`config.mk`:
```
export PLATFORM = asap7
export DESIGN_NAME = encoder8x3_arb_flat
export DESIGN_NICKNAME = d
export VERILOG_FILES = /design/src/rtl/encoder8x3_arb_pkg.sv /design/src/rtl/encoder8x3_arb_if.sv /design/src/rtl/encoder8x3_arb_prio_enc8x3.sv /design/src/rtl/encoder8x3_arb.sv /design/src/flat_wrapper.sv
export SDC_FILE = /design/constraint.sdc
export NUM_CORES = 1
export LEC_CHECK = 0
export BUFFER_PORTS_ARGS = -buffer_cell BUFx2_ASAP7_75t_R
export CAP_MARGIN = 20
export CORE_MARGIN = 2
export CORE_UTILIZATION = 50
export CORNER = WC
export DETAILED_ROUTE_END_ITERATION = 8
export PLACE_DENSITY = 0.82
export REMOVE_ABC_BUFFERS = 1
export SKIP_CTS_REPAIR_TIMING = 1
export SLEW_MARGIN = 25
export SYNTH_ARGS = -nofsm -noshare
export SYNTH_HDL_FRONTEND = slang
export SYNTH_SLANG_ARGS = --single-unit
```
`constraint.sdc`:
```
# times in ps, capacitances in fF
create_clock -name CLK -period 400 [get_ports CLK]
set_input_delay 80 -clock CLK [delete_from_list [all_inputs] [get_ports CLK]]
set_output_delay 80 -clock CLK [all_outputs]
set_load 2 [all_outputs]
```
`src/rtl/encoder8x3_arb_pkg.sv`:
```
// Shared sizing constants and FSM state type for the 8-to-3 arbitrating encoder.
package encoder_pkg;
    localparam int N = 8;
    localparam int W = $clog2(N);

    typedef enum logic {
        IDLE = 1'b0,
        HOLD = 1'b1
    } state_t;
endpackage

```
`src/rtl/encoder8x3_arb_if.sv`:
```
// Request/grant bus between a request source/consumer (master) and the arbiter (slave).
interface encoder8x3_arb_if #(
    parameter int N = encoder_pkg::N,
    parameter int W = encoder_pkg::W
) ();
    logic         EN;
    logic [N-1:0] I;
    logic         ACK;
    logic [W-1:0] Y;
    logic         V;
    logic [N-1:0] PEND;
    logic         OVF;

    modport master (
        output EN, I, ACK,
        input  Y, V, PEND, OVF
    );

    modport slave (
        input  EN, I, ACK,
        output Y, V, PEND, OVF
    );
endinterface

```
`src/rtl/encoder8x3_arb_prio_enc8x3.sv`:
```
// Combinational highest-index-first priority encoder over an 8-bit vector.
module prio_enc8x3 (
    input  logic [7:0] vec,
    output logic [2:0] code,
    output logic       any
);
    always_comb begin
        code = 3'd0;
        any  = 1'b0;
        // Ascending scan so the highest set index is the last one written.
        for (int k = 0; k < 8; k++) begin
            if (vec[k]) begin
                code = 3'(k);
                any  = 1'b1;
            end
        end
    end
endmodule

```
`src/rtl/encoder8x3_arb.sv`:
```
// Pending-request arbiter: captures requests into PEND, serves them highest index first
// as a registered code with a valid/accept handshake, and flags merged requests on OVF.
module encoder8x3_arb #(
    parameter int N = encoder_pkg::N,
    parameter int W = encoder_pkg::W
) (
    input  logic             CLK,
    input  logic             RST,
    encoder8x3_arb_if.slave  bus
);
    import encoder_pkg::*;

    state_t       state;
    logic [W-1:0] code;
    logic         any;
    logic         do_grant;
    logic [N-1:0] clr;
    logic [N-1:0] set;

    prio_enc8x3 u_prio (
        .vec  (bus.PEND),
        .code (code),
        .any  (any)
    );

    // Grant only from the registered PEND; a held code blocks new grants until accepted.
    always_comb begin
        do_grant = any && ((state == IDLE) || bus.ACK);
        clr      = '0;
        clr[code] = do_grant;
        set      = bus.I & {N{bus.EN}};
    end

    always_ff @(posedge CLK) begin
        if (RST) begin
            state    <= IDLE;
            bus.PEND <= '0;
            bus.Y    <= '0;
            bus.V    <= 1'b0;
            bus.OVF  <= 1'b0;
        end else begin
            bus.PEND <= (bus.PEND & ~clr) | set;
            bus.OVF  <= |(set & bus.PEND & ~clr);
            case (state)
                IDLE: begin
                    if (any) begin
                        bus.Y <= code;
                        bus.V <= 1'b1;
                        state <= HOLD;
                    end
                end
                HOLD: begin
                    if (bus.ACK) begin
                        if (any) begin
                            bus.Y <= code;
                        end else begin
                            bus.V <= 1'b0;
                            state <= IDLE;
                        end
                    end
                end
                default: begin
                    state <= IDLE;
                    bus.V <= 1'b0;
                end
            endcase
        end
    end
endmodule

```
`src/flat_wrapper.sv`:
```
// flat-port wrapper written by rule: the top's interface ports become plain ports
module encoder8x3_arb_flat import encoder_pkg::*;
#(
    parameter int N = encoder_pkg::N,
    parameter int W = encoder_pkg::W
)
  (CLK, RST, bus_EN, bus_I, bus_ACK, bus_Y, bus_V, bus_PEND, bus_OVF);
  encoder8x3_arb_if #(.N(N), .W(W)) bus_i ();
  input  logic CLK;
  input  logic RST;
  input wire logic [$bits(bus_i.EN)-1:0] bus_EN;
  input wire logic [$bits(bus_i.I)-1:0] bus_I;
  input wire logic [$bits(bus_i.ACK)-1:0] bus_ACK;
  output wire logic [$bits(bus_i.Y)-1:0] bus_Y;
  output wire logic [$bits(bus_i.V)-1:0] bus_V;
  output wire logic [$bits(bus_i.PEND)-1:0] bus_PEND;
  output wire logic [$bits(bus_i.OVF)-1:0] bus_OVF;
  assign bus_i.EN = bus_EN;
  assign bus_i.I = bus_I;
  assign bus_i.ACK = bus_ACK;
  assign bus_Y = bus_i.Y;
  assign bus_V = bus_i.V;
  assign bus_PEND = bus_i.PEND;
  assign bus_OVF = bus_i.OVF;
  encoder8x3_arb #(.N(N), .W(W)) u_core (.CLK(CLK), .RST(RST), .bus(bus_i));
endmodule
```
# After elaboration in Yosys (flattened, before gate mapping)
# Index checks and enable logic that the tools add are counted.
# op_classes
bitwise	8
n_eq_ne	3
n_reduce_logical	5
magnitude_cmp	2
n_mux	27
# op_table
operator	count
8-bit AND	5
3-bit 2-to-1 mux	8
1-bit 2-to-1 mux	15
8-bit inverter	1
8-bit OR	1
8-bit OR reduction	1
3-bit case mux with 2 select lines	1
3-bit by 4-bit less-than comparator with 1-bit output, second input constant	1
2-bit inequality test, second input constant	2
1-bit case mux with 2 select lines	2
1-bit demux with 3-bit select	1
3-bit by 1-bit >= comparator with 1-bit output, second input constant	1
3-bit AND reduction	1
1-bit logical AND	2
2-bit by 1-bit inequality test with 1-bit output, second input constant	1
1-bit logical OR	1
1-bit inverter	1
# totals
out_inout_bits	13
register_bits	14

# Logic depth before layout (Yosys ltp)
# Gate-level depths: netlist (run 1).
# logic_depth
word_depth	15
depth_mapped	6

# Cells and area by module
# Synthesis (run 1) repeated with hierarchy kept, for this count alone.
# unflattened
hier_cells	102
area_unflattened_um2	11.620
# modules_own_cells
module	seq_area_each_um2	n_inst	area_per_inst_um2	cells_per_inst
encoder8x3_arb	4.082	1	10.687	92
prio_enc8x3	0.000	1	0.933	10

# Worst setup path after synthesis (run 1)
# No wires, ideal clock.
# synth_path
kind	register -> register
from	register u_core.bus.PEND[2] (netlist name)
to	register u_core.bus.Y[0] (netlist name)
path_slack_ps	34.9
setup_ps	26.9
required_time_ps	373.1
t_arrival_ps	338.3
stages_incl_launch_ff	7
path_cell_list	DFFHQNx1 > AND4x1 > AND4x2 > NOR2x2 > NAND2x1 > OA211x2 > BUFx6f
# synth_between
elab_chain_cells	9
# synth_lines
element	line	text
3-bit 2-to-1 mux or 1-bit 2-to-1 mux (tied branches) (6 in a row)	encoder8x3_arb_prio_enc8x3.sv:12	if (vec[k]) begin
3-bit 2-to-1 mux *	encoder8x3_arb.sv:46, encoder8x3_arb.sv:54	
3-bit 2-to-1 mux	encoder8x3_arb.sv:53	if (bus.ACK) begin
3-bit case mux with 2 select lines *	encoder8x3_arb.sv:44	case (state)
# Every way passes the cells marked *; elsewhere a longest branch is shown, timed or not. The select of a mux whose other input is x is not followed.
# A chain may end at the register's enable or synchronous reset.

# Final worst setup path (run 1)
# layout_path
from	register u_core.bus.PEND[6] (netlist name)
to	register u_core.bus.Y[2] (netlist name)
# layout_between
elab_chain_cells	5
# layout_lines
element	line
3-bit 2-to-1 mux or 1-bit 2-to-1 mux (tied branches) (2 in a row)	encoder8x3_arb_prio_enc8x3.sv:12
3-bit 2-to-1 mux *	encoder8x3_arb.sv:46, encoder8x3_arb.sv:54
3-bit 2-to-1 mux	encoder8x3_arb.sv:53
3-bit case mux with 2 select lines *	encoder8x3_arb.sv:44
# Marks and branches as above.

==> results.ini, run 1 <==
[status]
outcome=finished clean

[sta]
worst_hold_slack_ps=47.37
drv_slew=0
max-slew-margin-rel_pct=71.60
skew_ps=4.283
tns_ps=0
setup_viol=0
finalHoldViolations=0
worst_pin_slew_ps=90.88
max_freq_mhz=2890
post-route-period-util_pct=86.49
period_minus_slack_ps=346.0
rsz0062_at_grt=false

[cts]
cts_buffers=3
path_clk_slew_ps=40
htreeDepth=1
clockRootBuffer=BUFx2
cts_buffer_depth=2
clock-sinks=14
clk_latency_ps=63
cts_tree=done

[grt]
grtUsageTotal_pct=4.094
grt_util_m2_pct=8.036
grt_pass1_wl_microns=418
grt_pass1_vias=917
m4_usage_pct=2.326
grt_max_degree=10
gr-total-overflow=0
m3_usage_pct=7.588
busiest_layer=M2

[critical_path]
worstPathRequired_ps=449
setup.worst_path.start=u_core.bus.PEND[6]
cp_max_fo=5
cp.arrival_ps=395
rr_startpoint=u_core.bus.PEND[6]
startpoint_type=flop
path_class=reg2reg
worst-r2r-setup-slack_ps=54
critPathCaptureType=flop

[synth]
synth_top_flop_cell=DFFHQNx1
synth_warnings=1
synth_seq_cells=14
synth_common_cells=15 x INVx1, 14 x DFFHQNx1, 9 x NAND2x1
yosysTopAreaCell=DFFHQNx1
ys_top_cells_by_area=DFFHQNx1 33%, AOI21x1 6.6%, NAND2x1 6.4%
syn_area_sq_um=12.31
synth.distinct_cells=25
syn_area_per_cell_sq_um=0.1256
yosysTopAreaCellShare_pct=33.18
synthArstFlopShare_pct=0
syn_inst=98
yosysMostFrequentCell=INVx1
ys_seq_area_share_pct=33.18

[power]
p_clk_share_pct=23.6
combPwrFrac_pct=31.3
p_sw_uw=27.54
pwr_density_cell_nw_per_um2=5613
sequentialPowerShare_pct=45.0
sw_frac_of_total_pct=31.96
ir_drop_mv=2.566
leakage_uw=0.1762
intPower_uw=58.46

[layout]
fin_cells=161
drive_gt1_share_pct=45.67
syn_to_final_growth_pct=24.76
fin_area_sq_um=15.35
antenna_cells=0
finalNetCount=140

[placement]
port_buffers=24
place_area_sq_um=15.02
hpwl_microns=216.6
placed_cells=157
gp_congestion=0.4983

[die]
die-height_microns=8.960
core.rowCount=17
dieArea_sq_um=80.28
io-pin-count=25
die_x_microns=8.960
coreArea_sq_um=22.31
start_util_pct=55.17

[drt]
vias_per_cell=5.925
vias=954
final_antenna_net_count=0
dr.pass1.iters=3
post_drt_wl_per_cell_microns=1.590
dr.first_iter.drc_count=19
drc_errors=0
drt_wl_total_microns=256

[job]
cap_violations=0

[min_path]
worstHoldStart=bus_I[0]
worstHoldPathType=in2reg

==> layout make-up <==
| class | instances | area, sq um |
|---|---|---|
| Multi-Input combinational cell | 65 | 7.188 |
| Inverter | 16 | 0.7144 |
| Tap cell | 34 | 0.9914 |
| Timing Repair Buffer | 28 | 2.041 |
| Clock buffer | 4 | 0.3353 |
| Fill cell | 125 | 6.955 |
| Sequential cell | 14 | 4.082 |
==> per-layer routing <==
metal | vias up | routed length, microns
M7 | - | 0
M6 | 0 | 0
M5 | 0 | 14
M4 | 14 | 35
M3 | 53 | 107
M2 | 494 | 98
M1 | 393 | -
==> cell usage in the layout (no fill, tap or decap), drive strengths merged <==
cell / instances
DFFHQN: 14
INV: 16
OR4: 1
AND4: 4
AOI211: 4
OA31: 1
AND2: 7
AO211: 1
AO21: 7
AOI21: 7
AND3: 2
BUF: 32
AO22: 1
OAI22: 2
OAI21: 2
NAND2: 9
OA21: 6
OR2: 3
OA211: 3
NOR2: 4
AO221: 1
==> power by group through the flow <==
stage / clock network (uW) / registers (uW) / logic, uW
floorplan: 0 / 40.4 / 18.8
global placement: 0 / 40.0 / 26.8
detailed placement: 0 / 40.1 / 27.1
CTS: 20.4 / 38.8 / 27.2
global route: 21.9 / 39.0 / 28.4
finish: 20.4 / 38.8 / 27.0
==> stage by stage <==
stage | power, uW | setup WS [ps] | utilization, %
2_1_floorplan | 59.14 | 58.58 | -
3_3_place_gp | 66.86 | 62.25 | 67.32
3_5_place_dp | 67.20 | 55.83 | 67.32
4_1_cts | 86.48 | 56.33 | 68.82
5_1_grt | 89.32 | 45.17 | 68.82
6_report | 86.17 | 54.03 | 68.82
==> critical path, cell delays in order, from the launching register on <==
cell and delay (ps):
DFFHQNx1 109, AND4x1 62, AND4x2 70, NOR2x2 30
OAI22x1 25, AND2x2 35
==> final timing paths <==
path / to / cells past startpoint
setup / recovery: u_core.bus.Y[2] / 5
hold / removal: u_core.bus.PEND[0] / 3
setup reg to reg: u_core.bus.Y[2] / 5
hold reg to reg: u_core.bus.Y[1] / 2
==> sequential cells by signal, summed over array words and instances (netlist names) <==
register,flops
u_core.bus.Y,3
u_core.bus.OVF,1
u_core.bus.V,1
u_core.bus.PEND,8
u_core.state,1
==> kinds of logic after synthesis <==
group           count (synthesis)  synth area share (%)
buf+inv                        19                 8.412
simple gates                   30                 23.10
compound gates                 35                 35.31
flops                          14                 33.18
(Power assumes the default switching activity.)
==> run 2, diff against run 1 <==
--- a/config.mk
+++ b/config.mk
@@ -17,4 +17,6 @@
 export SLEW_MARGIN = 25
 export SYNTH_ARGS = -nofsm -noshare
 export SYNTH_HDL_FRONTEND = slang
+export SYNTH_HIERARCHICAL = 1
+export SYNTH_MINIMUM_KEEP_SIZE = 0
 export SYNTH_SLANG_ARGS = --single-unit
==> run 2 against run 1 <==
Net effect:
- the flow now finishes with violations (setup timing)
- sequential share of layout area fell by 2.1 points
- first-iteration DRC count shrank 53%
- worst hold slack improved by 3.4 ps
- non-clock buffer count increased by 30
- synthesized cell count is 4.1% higher
- worst setup slack lost 160 ps
- global-route usage rose by 0.24 points
- total power up 11%
- maximum frequency is 32% lower
- utilization is 7.6 points higher
- critical path depth rose by 3
==> results.ini, run 2 <==
[layout]
drive_gt1_share_pct=52.87  ; was 45.67%
fin_area_sq_um=16.66  ; was 15.35 sq um
top_register=u_core/bus.PEND  ; was u_core.bus.PEND
final_cell_mix=53 x BUFx2, 24 x INVx1, 14 x DFFHQNx1, 11 x NAND2x1  ; was 31 x BUFx2, 15 x INVx1, 14 x DFFHQNx1, 9 x NAND2x1
finalNetCount=171  ; was 140
largest_reg_flops=8  ; unchanged
layout_commonest_cell=BUFx2  ; unchanged
syn_to_final_growth_pct=43.42  ; was 24.76%
antenna_cells=0  ; unchanged
reg_top3=u_core/bus.PEND: 8 flops, u_core/bus.Y: 3 flops  ; was u_core.bus.PEND: 8 flops, u_core.bus.Y: 3 flops
final_util_pct=76.40  ; was 68.82%

[placement]
port_buffers=24  ; unchanged
hpwl_microns=226.9  ; was 216.6 microns
place_area_sq_um=16.14  ; was 15.02 sq um
gp_congestion=0.4993  ; was 0.4983
pre_cts_slack_ps=-108.8  ; was 55.83 ps

[synth]
yosysTopAreaCellShare_pct=35.13  ; was 33.18%
syn_inst=102  ; was 98
syn_area_sq_um=11.62  ; was 12.31 sq um
synth_seq_cells=14  ; unchanged
ys_top_cells_by_area=DFFHQNx1 35%, INVx1 9.0%, NAND2x1 8.3%  ; was DFFHQNx1 33%, AOI21x1 6.6%, NAND2x1 6.4%
synth.distinct_cells=20  ; was 25
synthArstFlopShare_pct=0  ; unchanged
synth_warnings=34  ; was 1
synth_top_flop_cell=DFFHQNx1  ; unchanged
yosysTopAreaCell=DFFHQNx1  ; unchanged
synth_common_cells=24 x INVx1, 14 x DFFHQNx1, 11 x NAND2x1, 9 x NOR2x1, 9 x OA21x2  ; was 15 x INVx1, 14 x DFFHQNx1, 9 x NAND2x1
yosysMostFrequentCell=INVx1  ; unchanged
ys_seq_area_share_pct=35.13  ; was 33.18%
syn_area_per_cell_sq_um=0.1139  ; was 0.1256 sq um

[die]
coreArea_sq_um=21.81  ; was 22.31 sq um
die-height_microns=8.820  ; was 8.960 microns
start_util_pct=53.27  ; was 55.17%
io-pin-count=25  ; unchanged
core.rowCount=17  ; unchanged
dieArea_sq_um=77.79  ; was 80.28 sq um
die_x_microns=8.820  ; was 8.960 microns

[sta]
max_freq_mhz=1967  ; was 2890 MHz
setup_viol=13  ; was 0
tns_ps=-633.3  ; was 0 ps
skew_ps=4.546  ; was 4.283 ps
rsz0062_at_grt=true  ; was false
drv_slew=0  ; unchanged
period_minus_slack_ps=508.4  ; was 346.0 ps
worst_pin_slew_ps=93.12  ; was 90.88 ps
post-route-period-util_pct=127.1  ; was 86.49%
layout_setup_ws_ps=-108.4  ; was 54.03 ps
max-slew-margin-rel_pct=70.90  ; was 71.60%
finalHoldViolations=0  ; unchanged

[cts]
clk_latency_ps=61  ; was 63 ps
htreeDepth=1  ; unchanged
cts_buffer_depth=2  ; unchanged
cts_tree=done  ; unchanged
path_clk_slew_ps=38  ; was 40 ps
cts_buffers=3  ; unchanged
clockRootBuffer=BUFx2  ; unchanged
clock-sinks=14  ; unchanged

[power]
sw_frac_of_total_pct=32.13  ; was 31.96%
combPwrFrac_pct=43.4  ; was 31.3%
p_clk_share_pct=16.4  ; was 23.6%
sequentialPowerShare_pct=40.2  ; was 45.0%
ir_drop_mv=2.243  ; was 2.566 mV
pwr_density_cell_nw_per_um2=5760  ; was 5613 nW/um^2
p_sw_uw=30.84  ; was 27.54 uW
intPower_uw=64.96  ; was 58.46 uW
leakage_uw=0.1968  ; was 0.1762 uW

[drt]
final_antenna_net_count=0  ; unchanged
routed-wl-m4_microns=26  ; was 35 microns
drc_errors=0  ; unchanged
top_layer=M5  ; unchanged
dr.first_iter.drc_count=9  ; was 19
vias_per_cell=5.560  ; was 5.925
m2_length_microns=97  ; was 98 microns
post_drt_wl_per_cell_microns=1.403  ; was 1.590 microns
drt_wl_total_microns=268  ; was 256 microns
dr.pass1.iters=2  ; was 3
routed-wl-m3_microns=130  ; was 107 microns
vias=1062  ; was 954

[min_path]
worstHoldPathType=in2reg  ; unchanged

[status]
violations=setup timing
outcome=finished with violations  ; was finished clean

[grt]
grt_pass1_wl_microns=436  ; was 418 microns
grt_pass1_vias=1007  ; was 917
gr-total-overflow=0  ; unchanged
grt_max_degree=12  ; was 10
grtUsageTotal_pct=4.332  ; was 4.094%

[critical_path]
path_class=reg2reg  ; unchanged
worstPathRequired_ps=443  ; was 449 ps
cp_max_fo=6  ; was 5
cp.arrival_ps=551  ; was 395 ps
startpoint_type=flop  ; unchanged
critPathCaptureType=flop  ; unchanged

[job]
cap_violations=0  ; unchanged

## run 2: through the flow
stage	hold WS (ps)	total power, uW	std cells
after global placement	113.9	79.44	185
final	50.75	95.99	191
after CTS	49.91	94.85	188
after detailed placement	113.4	80.02	185
after global routing	47.98	99.72	191
after floorplan	71.32	63.04	96
## run 2: logic make-up (layout without fill, tap and decap cells)
group	count (synthesis)	after routing	synth area share (%)
buf+inv	30	85	13.43
flops	14	14	35.13
compound gates	25	25	24.22
simple gates	33	33	27.23
## run 2: critical path: stages (launching register included)
cell and delay (ps):
DFFHQNx1 89, INVx1 21, OR4x2 71, OR5x2 89
OA21x2 41, AO21x1 41, OA33x2 62, OA211x2 58
AOI21x1 19
## run 2: cell type report
type | count | area (sq um)
Clock buffer | 3 | 0.2187
Fill cell | 109 | 5.147
Inverter | 24 | 1.050
Multi-Input combinational cell | 58 | 5.978
Sequential cell | 14 | 4.082
Tap cell | 34 | 0.9914
Timing Repair Buffer | 58 | 4.345
## run 2: routing by layer
metal	up-vias	track usage [%]
M7	-	0
M4	20	2.255
M5	0	1.699
M1	449	-
M3	62	8.821
M6	0	0
M2	531	8.291
## run 2: final timing paths
kind	slack [ps]	from	cells after the start	endpoint
min	51	bus_I[0]	3	u_core/bus.PEND[0]
max	-108	u_core/bus.PEND[7]	8	u_core/bus.OVF
max reg2reg	-108	u_core/bus.PEND[7]	8	u_core/bus.OVF
min reg2reg	113	u_core/bus.Y[0]	2	u_core/bus.Y[0]
## run 2: power groups by stage
stage | registers (uW) | logic, uW | clock network, uW
after CTS | 38.6 | 40.4 | 15.9
after global routing | 38.8 | 43.6 | 17.3
after floorplan | 39.9 | 23.2 | 0
after detailed placement | 39.8 | 40.2 | 0
final | 38.6 | 41.6 | 15.8
after global placement | 39.8 | 39.6 | 0
